==> config.mk <==
export PLATFORM = asap7
export DESIGN_NAME = apb_master_bridge
export DESIGN_NICKNAME = d
export VERILOG_FILES = /design/src/rtl/apb_pkg.sv /design/src/rtl/apb_master_bridge.sv
export SDC_FILE = /design/constraint.sdc
export NUM_CORES = 1
export LEC_CHECK = 0
export CAP_MARGIN = 15
export CORE_MARGIN = 3
export CORE_UTILIZATION = 50
export CORNER = WC
export CTS_CLUSTER_DIAMETER = 15
export DETAILED_ROUTE_END_ITERATION = 8
export DONT_BUFFER_PORTS = 1
export PLACE_DENSITY = 0.68
export SYNTH_ARGS = -nofsm -noshare
export SYNTH_HDL_FRONTEND = slang
export SYNTH_SLANG_ARGS = --single-unit
==> constraint.sdc <==
# times in ps, capacitances in fF
create_clock -name PCLK -period 885 [get_ports PCLK]
set_input_delay 44.25 -clock PCLK [delete_from_list [all_inputs] [get_ports PCLK]]
set_output_delay 44.25 -clock PCLK [all_outputs]
set_load 3 [all_outputs]
==> src/rtl/apb_pkg.sv <==
// Shared APB definitions: default bus widths, requester FSM states and the
// response record. Also imported by the APB completer.
package apb_pkg;

  localparam int APB_ADDR_W = 32;
  localparam int APB_DATA_W = 32;

  typedef enum logic [1:0] {
    APB_IDLE,
    APB_SETUP,
    APB_ACCESS,
    APB_RESP
  } apb_mst_state_e;

  typedef struct packed {
    logic [APB_DATA_W-1:0] rdata;
    logic                  err;
    logic                  timeout;
  } apb_rsp_t;

endpackage

==> src/rtl/apb_master_bridge.sv <==
// Single-outstanding APB requester. A valid/ready command becomes one
// SETUP + ACCESS transfer. The result comes back on a valid/ready response
// port. A wait-state watchdog aborts a transfer when the completer holds
// PREADY low for TIMEOUT consecutive ACCESS cycles.
module apb_master_bridge
  import apb_pkg::*;
#(
  parameter int ADDR_W  = APB_ADDR_W,
  parameter int DATA_W  = APB_DATA_W,
  parameter int TIMEOUT = 16
) (
  input  logic              PCLK,
  input  logic              PRESETn,
  input  logic              cmd_valid,
  output logic              cmd_ready,
  input  logic              cmd_write,
  input  logic [ADDR_W-1:0] cmd_addr,
  input  logic [DATA_W-1:0] cmd_wdata,
  output logic              rsp_valid,
  input  logic              rsp_ready,
  output logic [DATA_W-1:0] rsp_rdata,
  output logic              rsp_err,
  output logic              rsp_timeout,
  output logic              PSEL,
  output logic              PENABLE,
  output logic              PWRITE,
  output logic [ADDR_W-1:0] PADDR,
  output logic [DATA_W-1:0] PWDATA,
  input  logic [DATA_W-1:0] PRDATA,
  input  logic              PREADY,
  input  logic              PSLVERR
);

  // The counter stays at least one bit wide so that TIMEOUT=0 still elaborates.
  // In that case the counter is never compared.
  localparam int               CNT_W    = (TIMEOUT > 0) ? $clog2(TIMEOUT + 1) : 1;
  localparam logic [CNT_W-1:0] CNT_LAST = CNT_W'((TIMEOUT > 0) ? (TIMEOUT - 1) : 0);
  localparam logic [CNT_W-1:0] CNT_MAX  = '1;
  localparam bit               WDOG_EN  = (TIMEOUT != 0);

  apb_mst_state_e   state;
  logic [CNT_W-1:0] wait_cnt;
  logic             watchdog_hit;

  // Accept only from IDLE. This is decoded from state alone, so there is no
  // path from rsp_ready.
  assign cmd_ready = (state == APB_IDLE);

  // Watchdog expiry: this is the last permitted ACCESS cycle with PREADY low.
  assign watchdog_hit = WDOG_EN && (wait_cnt == CNT_LAST);

  // Transfer sequencer. All bus and response outputs are registered here.
  always_ff @(posedge PCLK or negedge PRESETn) begin
    if (!PRESETn) begin
      state       <= APB_IDLE;
      wait_cnt    <= '0;
      PSEL        <= 1'b0;
      PENABLE     <= 1'b0;
      PWRITE      <= 1'b0;
      PADDR       <= '0;
      PWDATA      <= '0;
      rsp_valid   <= 1'b0;
      rsp_rdata   <= '0;
      rsp_err     <= 1'b0;
      rsp_timeout <= 1'b0;
    end else begin
      case (state)
        APB_IDLE: begin
          if (cmd_valid) begin
            PWRITE <= cmd_write;
            PADDR  <= cmd_addr;
            PWDATA <= cmd_wdata;
            PSEL   <= 1'b1;
            state  <= APB_SETUP;
          end
        end
        APB_SETUP: begin
          PENABLE  <= 1'b1;
          wait_cnt <= '0;
          state    <= APB_ACCESS;
        end
        APB_ACCESS: begin
          // PREADY wins over a watchdog expiry in the same cycle.
          if (PREADY) begin
            rsp_rdata   <= PWRITE ? '0 : PRDATA;
            rsp_err     <= PSLVERR;
            rsp_timeout <= 1'b0;
            rsp_valid   <= 1'b1;
            PSEL        <= 1'b0;
            PENABLE     <= 1'b0;
            state       <= APB_RESP;
          end else if (watchdog_hit) begin
            rsp_rdata   <= '0;
            rsp_err     <= 1'b1;
            rsp_timeout <= 1'b1;
            rsp_valid   <= 1'b1;
            PSEL        <= 1'b0;
            PENABLE     <= 1'b0;
            state       <= APB_RESP;
          end else if (wait_cnt != CNT_MAX) begin
            wait_cnt <= wait_cnt + 1'b1;
          end
        end
        APB_RESP: begin
          if (rsp_ready) begin
            rsp_valid <= 1'b0;
            state     <= APB_IDLE;
          end
        end
        default: state <= APB_IDLE;
      endcase
    end
  end

endmodule

==> metrics.md, run 1 <==
| Metric | Value |
|---|---|
| Synth Cell Area | 79.7 um2 |
| Worst Skew | about 7.7 ps |
| Primary FF master, synth | DFFASRHQNx1 |
| Largest net degree at the start of global routing | 110 |
| WL/cell | 2.59 um |
| Layout fillers | 760 |
| Iter 0 DRT Violations | just over 200 |
| Synth Register Bits | 109 |
| Internal power | 321 uW |
| Seq/Total Area, Yosys | 51.8% |
| Chip Width | roughly 19 um |
| Clock latency on the worst-skew pair | 97 ps |
| First-pass GRT wire length | 3380 um |
| Overall Global Routing Usage | between 7 and 8% |
| Crit path max fanout | 48 |
| Antenna-violating nets left | 0 |
| Max Cap Viol | 0 |
| Crit end category | register |
| Rel. slew slack | 21.4% |
| Initial Util | 52.2% |
| RSZ-0062 raised after global routing | false |
| Reg2Reg Setup Slack | between 200 and 300 ps |
| Clock period minus worst slack | 622 ps |
| VDD IR-drop max | 0.00141 V |
| Total CTS buffers | 9 |
| Ant. Diodes | 0 |
| Worst min-delay path class | in -> async |
| Hold slack | about 11 ps |
| Synthesis Warnings | 1 |
| Slew of the pin with the lowest slew margin | 252 ps |
| R2R cell count | 5 |
| Rows | 45 |
| Drt first pass iters | 4 |
| H-tree levels | 3 |
| Final WL | 2340 um |
| Num ports | 206 |
| Grt ovf | 0 |
| Clock buffer depth | 2 |
| R2R Path End | PADDR[14] |
| Max-slew violations | 0 |
| Startpoint Class | register |
| Tot Pwr | 545 uW |
| Seq. cell area | 41.3 um2 |
| Layout cell share with drive strength beyond 1 | 41.2% |
| Post-DP HPWL | 1610 um |
| Via/cell ratio | 7.01 |
| Kind of critical path | reg -> reg |
| NetSw | 224 uW |
| Final setup margin | around 260 ps |
| CTS tree | built |
| Pwr dens | 5610 nW/um2 |
| Unique cell type count in the Yosys netlist | 30 |
| Residual DRC | 0 |
| Die area | 347 um2 |
| Core region area | 153 um2 |
| Status | finished clean |
| Sequential Power Share | 38.8% |
| Clock power share | 9.7% |
| Vias in the first global route | 5923 |
| Setup-failing EPs final | 0 |
| Leak pwr | 0.979 uW |
| Port Buffer Count | 0 |
| Worst-path clk slew | 44 ps |
| Synth-to-Final Area Change | 22.1% |
| Crit share post-route | 70.3% |
| Worst R2R Start | state[0] |
| CP required | ~950 ps |
| Syn Inst Count | 564 |
| Area occupied by multi-input gates | 29.3 um2 |
| GPL Wtd Cong | roughly 0.56 |
| DP Worst Slack | between 300 and 400 ps |
| Die height | about 19 um |
| Sink Count | 109 |
| Synth async-reset ratio | 100% |
| Comb pwr share | about 52% |
| Sw Ratio | 41.0% |
| Final hold vios | 0 |
| Critical Path AT | 690 ps |
| Root buffer cell | BUFx4 |
| Syn Area/Cell | 0.141 um2 |
| Setup_tns | 0 ps |
| Peak Freq | around 1600 MHz |
| Vias | 6343 |
| Setup bufs post-CTS | 0 |
| Final nets | 917 |
-- power groups by stage --
stage / Combinational (uW) / Clock [uW] / Sequential, uW
2_1_floorplan: 244 / 0 / 210
3_3_place_gp: 262 / 0 / 214
3_5_place_dp: 265 / 0 / 214
4_1_cts: 282 / 53.9 / 211
5_1_grt: 297 / 56.4 / 214
6_report: 281 / 52.9 / 211
-- layout make-up --
type / count / area share (%)
tap: 90 / 2.70
inverter: 109 / 4.93
sequential: 109 / 42.5
multi-input combinational: 296 / 30.1
clock buffer: 10 / 1.15
clock inverter: 2 / 0.150
timing repair buffer: 180 / 13.6
tie: 109 / 4.90
-- state kept, by name, indices dropped and copies added, names as in the netlist --
signal,cells
rsp_err,1
PADDR,32
wait_cnt,5
PENABLE,1
rsp_rdata,32
PWRITE,1
PSEL,1
rsp_valid,1
state,2
rsp_timeout,1
PWDATA,32
-- worst max-delay path by stage --
stage	startpoint	endpoint	slack (ps)
2_1_floorplan	wait_cnt[0]	rsp_timeout	517
3_3_place_gp	state[0]	PADDR[14]	313
4_1_cts	state[0]	PADDR[14]	274
6_report	state[0]	PADDR[14]	263
3_5_place_dp	state[0]	PADDR[14]	305
5_1_grt	state[0]	PADDR[14]	243
-- cell usage in the layout, fill, tap and decap left out, types with 2 or more instances in the layout --
| cell | netlist | routed |
|---|---|---|
| AND5x1 | 33 | 33 |
| NOR2x1 | 5 | 5 |
| OR4x1 | 3 | 3 |
| AND3x1 | 2 | 2 |
| INVx2 | 0 | 2 |
| AND2x2 | 67 | 67 |
| BUFx4 | 0 | 9 |
| DFFASRHQNx1 | 109 | 109 |
| AO21x1 | 65 | 65 |
| OR2x2 | 2 | 2 |
| OA211x2 | 33 | 33 |
| INVx1 | 109 | 107 |
| OR3x1 | 32 | 32 |
| OA21x2 | 38 | 38 |
| INVx3 | 0 | 2 |
| NAND2x1 | 3 | 3 |
| TIEHIx1 | 1 | 109 |
| AO221x1 | 2 | 2 |
| BUFx2 | 37 | 178 |
-- cell families (layout without fill, tap and decap cells) --
logic type	after synthesis	after routing	share of synthesized area, %
other cells	1	109	0.0549
compound gates	145	145	18.6
buf+inv	158	301	11.4
simple gates	151	151	18.1
flops	109	109	51.8
-- metrics by stage --
stage               utilization (%)  instances  cell area [um2]
floorplan                         -        672             84.4
global placement               54.6        722             83.5
detailed placement             54.6        722             83.5
CTS                            62.6        882             95.6
global route                   63.7        905             97.3
finish                         63.7        905             97.3
-- per-layer routing --
layer	wire (um)	global-route usage (%)
M2	670	14.0
M3	1010	14.1
M4	398	5.29
M5	266	5.83
M6	0	0
M7	0	0
-- synthesized netlist by cell type, drive strengths merged (3+ instances only) --
master | number | share of area (%)
AND2 | 67 | 7.4
AND5 | 33 | 4.8
AO21 | 65 | 7.1
BUF | 49 | 5.4
DFFASRHQN | 109 | 52
INV | 109 | 6.0
NAND2 | 3 | 0.33
NOR2 | 5 | 0.55
OA21 | 38 | 4.9
OA211 | 33 | 4.8
OR3 | 32 | 3.5
OR4 | 3 | 0.38
-- repair_timing --
action / 4_1_cts / 5_1_grt
hold buffers: 148 / 23
setup endpoints to repair: 0 / 0
endpoints found under the hold margin: 215 / 29
-- worst max-delay path: stages (launching register included) --
cell	delay [ps]
DFFASRHQNx1	184
NAND3x1	169
BUFx5	121
OR2x2	52
BUFx2	26
OA21x2	30
Power figures use the tool's default switching activity.
==> run 2, diff against run 1 <==
==> constraint.sdc (replaced) <==
# times in ps, capacitances in fF
create_clock -name PCLK -period 650 [get_ports PCLK]
set_input_delay 32.5 -clock PCLK [delete_from_list [all_inputs] [get_ports PCLK]]
set_output_delay 32.5 -clock PCLK [all_outputs]
set_load 3 [all_outputs]
==> metrics.md, run 2 (synthesis gave the netlist of run 1 again) <==
| Metric | Value |
|---|---|
| Peak Freq | approximately 1800 MHz |
| Final nets | 940 |
| Root buffer cell | BUFx4 |
| Rows | 45 |
| CTS tree | built |
| Final hold vios | 0 |
| Max Cap Viol | 0 |
| Crit path max fanout | 53 |
| Overall Global Routing Usage | 7.81% |
| Worst-path clk slew | 48 ps |
| Reg2Reg Setup Slack | between 100 and 150 ps |
| Die area | 347 um2 |
| Worst path slowest cell | DFFASRHQNx1 |
| Final setup margin | 101 ps |
| R2R cell count | 6 |
| Total CTS buffers | 9 |
| Critical Path AT | 621 ps |
| Status | finished clean |
| Port Buffer Count | 0 |
| Crit share post-route | 84.4% |
| Antenna-violating nets left | 0 |
| Max-slew violations | 0 |
| Residual DRC | 0 |
| Crit end category | register |
| Kind of critical path | reg -> reg |
| Clock buffer depth | 2 |
| Clock period minus worst slack | around 550 ps |
| End of the critical path | PWDATA[14] |
| Startpoint Class | register |
| Num ports | 206 |
| H-tree levels | 3 |
| Placed cells | 725 |
| Grt ovf | 0 |
| Post-DP HPWL | 1620 um |
| Worst R2R Start | state[0] |
| Setup_tns | 0 ps |
| First-pass GRT wire length | between 3000 and 4000 um |
| CP bufs+invs | 3 |
| Drt first pass iters | 4 |
| Slew of the pin with the lowest slew margin | 243 ps |
| Layout fillers | 727 |
| RSZ-0062 raised after global routing | false |
| Leak pwr | between 1 and 1.5 uW |
| Area occupied by multi-input gates | 29.3 um2 |
| Clock latency on the worst-skew pair | 98 ps |
| R2R Path End | PWDATA[14] |
| Commonest non-fill, non-tap cell in the layout | BUFx2 |
| Vias | 6449 |
| Non-filler instance count after layout | 932 |
| CP Depth | 6 |
| Iter 0 DRT Violations | between 150 and 200 |
| VDD IR-drop max | 0.00234 V |
| Min-delay src | cmd_valid |
| Crit-path leading delay family | flip-flops |
| Largest regs | PADDR (32), PWDATA (32), rsp_rdata (32) |
| DP Worst Slack | about 170 ps |
| Chip Width | 18.6 um |
| Seq. cell area | 41.3 um2 |
| Via/cell ratio | ~7 |
| Finished layout cell area | 99.6 um2 |
| Hold slack | 3.61 ps |
| Most frequent cells in the layout | BUFx2 (196), DFFASRHQNx1 (109), TIEHIx1 (109), INVx1 (107), AND2x2 (67) |
| Die height | 18.6 um |
| Layout cell share with drive strength beyond 1 | 43.1% |
| Initial Util | roughly 52% |
| Vias in the first global route | between 5000 and 6000 |
| Crit path launch | state[0] |
| Setup-failing EPs final | 0 |
| GPL Wtd Cong | 0.554 |
| Largest stage delay, worst path | 177 ps |
| Critical path cell sequence | AND3x1 > BUFx6f > AND2x2 > BUFx2 > AO21x1 > BUFx2 |
| Ant. Diodes | 0 |
| Pwr dens | between 7000 and 8000 nW/um2 |
| Placed cell area | 83.8 um2 |
| Sink Count | 109 |
| WL/cell | roughly 2.5 um |
| Worst path most repeated cell | BUFx2 |
| Worst min-delay path class | in -> reg |
| Synth-to-Final Area Change | 25.0% |
| Rel. slew slack | 24.0% |
| Final WL | 2370 um |
| Largest net degree at the start of global routing | 110 |
| Core region area | 153 um2 |
| CP required | 722 ps |
| Worst Skew | around 8.4 ps |
run 2: layout make-up:
class / instances / area share (%)
clock buffer: 10 / 1.13
tap: 90 / 2.63
timing repair buffer: 203 / 15.2
tie: 109 / 4.78
multi-input combinational: 296 / 29.4
inverter: 109 / 4.81
sequential: 109 / 41.5
clock inverter: 6 / 0.556
run 2: repair_timing:
action / 4_1_cts / 5_1_grt
hold buffers: 149 / 42
hold endpoints to repair: 215 / 38
setup buffers: 0 / 0
run 2: metrics by stage:
stage / power (uW) / util [%]
2_1_floorplan: 618 / -
4_1_cts: 759 / 63.2
3_3_place_gp: 649 / 54.8
5_1_grt: 791 / 65.2
3_5_place_dp: 654 / 54.8
6_report: 763 / 65.2
run 2: how the worst min path moves through the flow:
stage	depth (start not counted)	end
6_report	2	state[0]
5_1_grt	3	rsp_rdata[10]
4_1_cts	2	rsp_rdata[22]
3_5_place_dp	0	PWDATA[23]
3_3_place_gp	0	PWDATA[23]
2_1_floorplan	0	PADDR[0]
run 2: power breakdown:
part	total [uW]	switching [uW]	internal, uW
registers	286	27.7	258
clock network	81.9	52.8	29.1
logic	395	235	159
total	763	315	447
run 2: layer usage:
layer	vias to the layer above	track usage (%)	routed length (um)	share of wire [%]
M1	2308	-	-	-
M2	3345	14.3	658	28
M3	646	14.0	1050	44
M4	150	5.62	431	18
M5	0	4.97	235	9.9
M6	0	0	0	0
M7	-	0	0	0
run 2: worst reg2reg max path, delay by kind of cell (launching register included):
| kind | cells | stage delay, ps |
|---|---|---|
| simple gates | 2 | 184 |
| flops | 1 | 177 |
| buf+inv | 3 | 137 |
| compound gates | 1 | 24 |
==> run 3, diff against run 2 <==
==> constraint.sdc (replaced) <==
# times in ps, capacitances in fF
create_clock -name PCLK -period 520 [get_ports PCLK]
set_input_delay 26 -clock PCLK [delete_from_list [all_inputs] [get_ports PCLK]]
set_output_delay 26 -clock PCLK [all_outputs]
set_load 3 [all_outputs]
==> metrics.md, run 3 (synthesis gave the netlist of run 1 again) <==
| Metric | Value |
|---|---|
| Final WL | 2480 um |
| Ant. Diodes | 0 |
| Most frequent cells in the layout | BUFx2 (271), DFFASRHQNx1 (109), TIEHIx1 (109), INVx1 (107), AND2x2 (67) |
| Sink Count | 109 |
| Core region area | 153 um2 |
| Rows | 45 |
| RSZ-0062 raised after global routing | false |
| Status | finished, violations left |
| Crit end category | register |
| Initial Util | 52.2% |
| Clock buffer depth | 2 |
| Rel. slew slack | -8.05% |
| Worst path slowest cell | DFFASRHQNx1 |
| Worst min-delay path class | in -> async |
| Chip Width | ~19 um |
| Root buffer cell | BUFx4 |
| Peak Freq | 2000 MHz |
| Critical path cell sequence | AND3x1 > BUFx5 > AND2x2 > BUFx2 > AO21x1 > BUFx2 |
| Setup_tns | 0 ps |
| Failing checks | slew limit |
| Largest stage delay, worst path | 157 ps |
| Die height | 18.6 um |
| Antenna-violating nets left | 0 |
| CTS tree | built |
| Crit path max fanout | 65 |
| GPL Wtd Cong | 0.562 |
| Kind of critical path | reg -> reg |
| Crit share post-route | 96.2% |
| Num ports | about 210 |
| WL/cell | 2.46 um |
| Overall Global Routing Usage | about 7.9% |
| Leak pwr | 1.14 uW |
| Worst-path clk slew | 47 ps |
| Layout fillers | approximately 730 |
| Die area | 347 um2 |
| Synth-to-Final Area Change | 32.1% |
| Drt first pass iters | 6 |
| Worst path most repeated cell | BUFx2 |
| Largest net degree at the start of global routing | 110 |
| Critical Path AT | 570 ps |
| Setup-failing EPs final | 0 |
| Worst Skew | between 7 and 8 ps |
| Setup bufs post-CTS | 0 |
| DP Worst Slack | 98.1 ps |
| Port Buffer Count | 0 |
| Iter 0 DRT Violations | between 150 and 200 |
| Largest regs | PADDR (32), PWDATA (32), rsp_rdata (32) |
| Pwr dens | 9640 nW/um2 |
| H-tree levels | 3 |
| Commonest non-fill, non-tap cell in the layout | BUFx2 |
| Final hold vios | 0 |
| Total CTS buffers | 9 |
| Via/cell ratio | about 6.9 |
| Vias in the first global route | 5916 |
| Post-DP HPWL | 1620 um |
| Final setup margin | about 20 ps |
| Clock latency on the worst-skew pair | 99 ps |
| Vias | 6894 |
| Final nets | 1014 |
| Startpoint Class | register |
| CP required | 589 ps |
| Grt ovf | 0 |
| Max-slew violations | 28 |
| VDD IR-drop max | 0.00282 V |
| Layout cell share with drive strength beyond 1 | 47.7% |
| Clock period minus worst slack | about 500 ps |
| Residual DRC | 0 |
| Slew of the pin with the lowest slew margin | between 300 and 400 ps |
| Area occupied by multi-input gates | 29.3 um2 |
| First-pass GRT wire length | between 3000 and 4000 um |
| Seq. cell area | 41.3 um2 |
| Max Cap Viol | 0 |
## run 3: cell types whose count changed in the layout (fill, tap and decap cells not counted), sizes merged
cell  change
INV       -3
BUF      +77
## run 3: area by class of cell
class,instances,share of cell area [%]
clock buffers,13,1.50
well taps,90,2.49
inverters,109,4.55
clock inverters,3,0.291
tie cells,109,4.53
flip-flops and latches,109,39.2
repair buffers,277,19.6
multi-input cells,296,27.8
## run 3: metal layers
layer | routed length (um) | vias up | track usage [%] | share of wire [%]
M1 | - | 2456 | - | -
M2 | 702 | 3630 | 14.2 | 28
M3 | 1110 | 663 | 14.4 | 45
M4 | 415 | 145 | 5.51 | 17
M5 | 253 | 0 | 5.24 | 10
M6 | 0 | 0 | 0 | 0
M7 | 0 | - | 0 | 0
## run 3: worst max-delay path, delay by kind of cell, from the launching register on
family	cells	cell delay, ps
AND/OR/NAND/NOR	2	127
buffers and inverters	3	123
AO/OA/AOI/OAI	1	22
flip-flops	1	157
## run 3: where the power goes
| part | internal, uW | leakage (uW) | switching (uW) |
|---|---|---|---|
| clock | 46.7 | 0.0329 | 63.8 |
| sequential | 323 | 0.253 | 36.7 |
| combinational | 238 | 0.852 | 306 |
| total | 608 | 1.14 | 406 |
## run 3: timing repair
action	4_1_cts	5_1_grt
hold buffers	149	115
hold endpoints to repair	215	63
endpoints found under the setup margin	0	0
## run 3: path summary, 6_finish.rpt
kind                                endpoint  slack, ps          start  depth (start not counted)
worst max-delay path               PADDR[10]         20       state[1]                          6
worst min-delay path              PWDATA[23]          3        PRESETn                          4
worst max register to register     PADDR[10]         20       state[1]                          6
worst min register to register   wait_cnt[4]         86    wait_cnt[4]                          1
max in group asynchronous       rsp_rdata[3]        378        PRESETn                          4
min in group PCLK                 PWDATA[28]          5  cmd_wdata[28]                          4
## run 3: per-stage QoR
| stage | util (%) | cell area, um2 | power, uW | std cells | hold WS [ps] |
|---|---|---|---|---|---|
| finish | 68.9 | 105 | 1020 | 1006 | 2.72 |
| detailed placement | 54.9 | 84.0 | 819 | 726 | 2.52 |
| global placement | 54.9 | 84.0 | 812 | 726 | 2.33 |
| CTS | 63.4 | 96.9 | 986 | 891 | -51.3 |
| global route | 68.9 | 105 | 1050 | 1006 | 0.450 |
| floorplan | - | 84.4 | 772 | 672 | -2.25 |
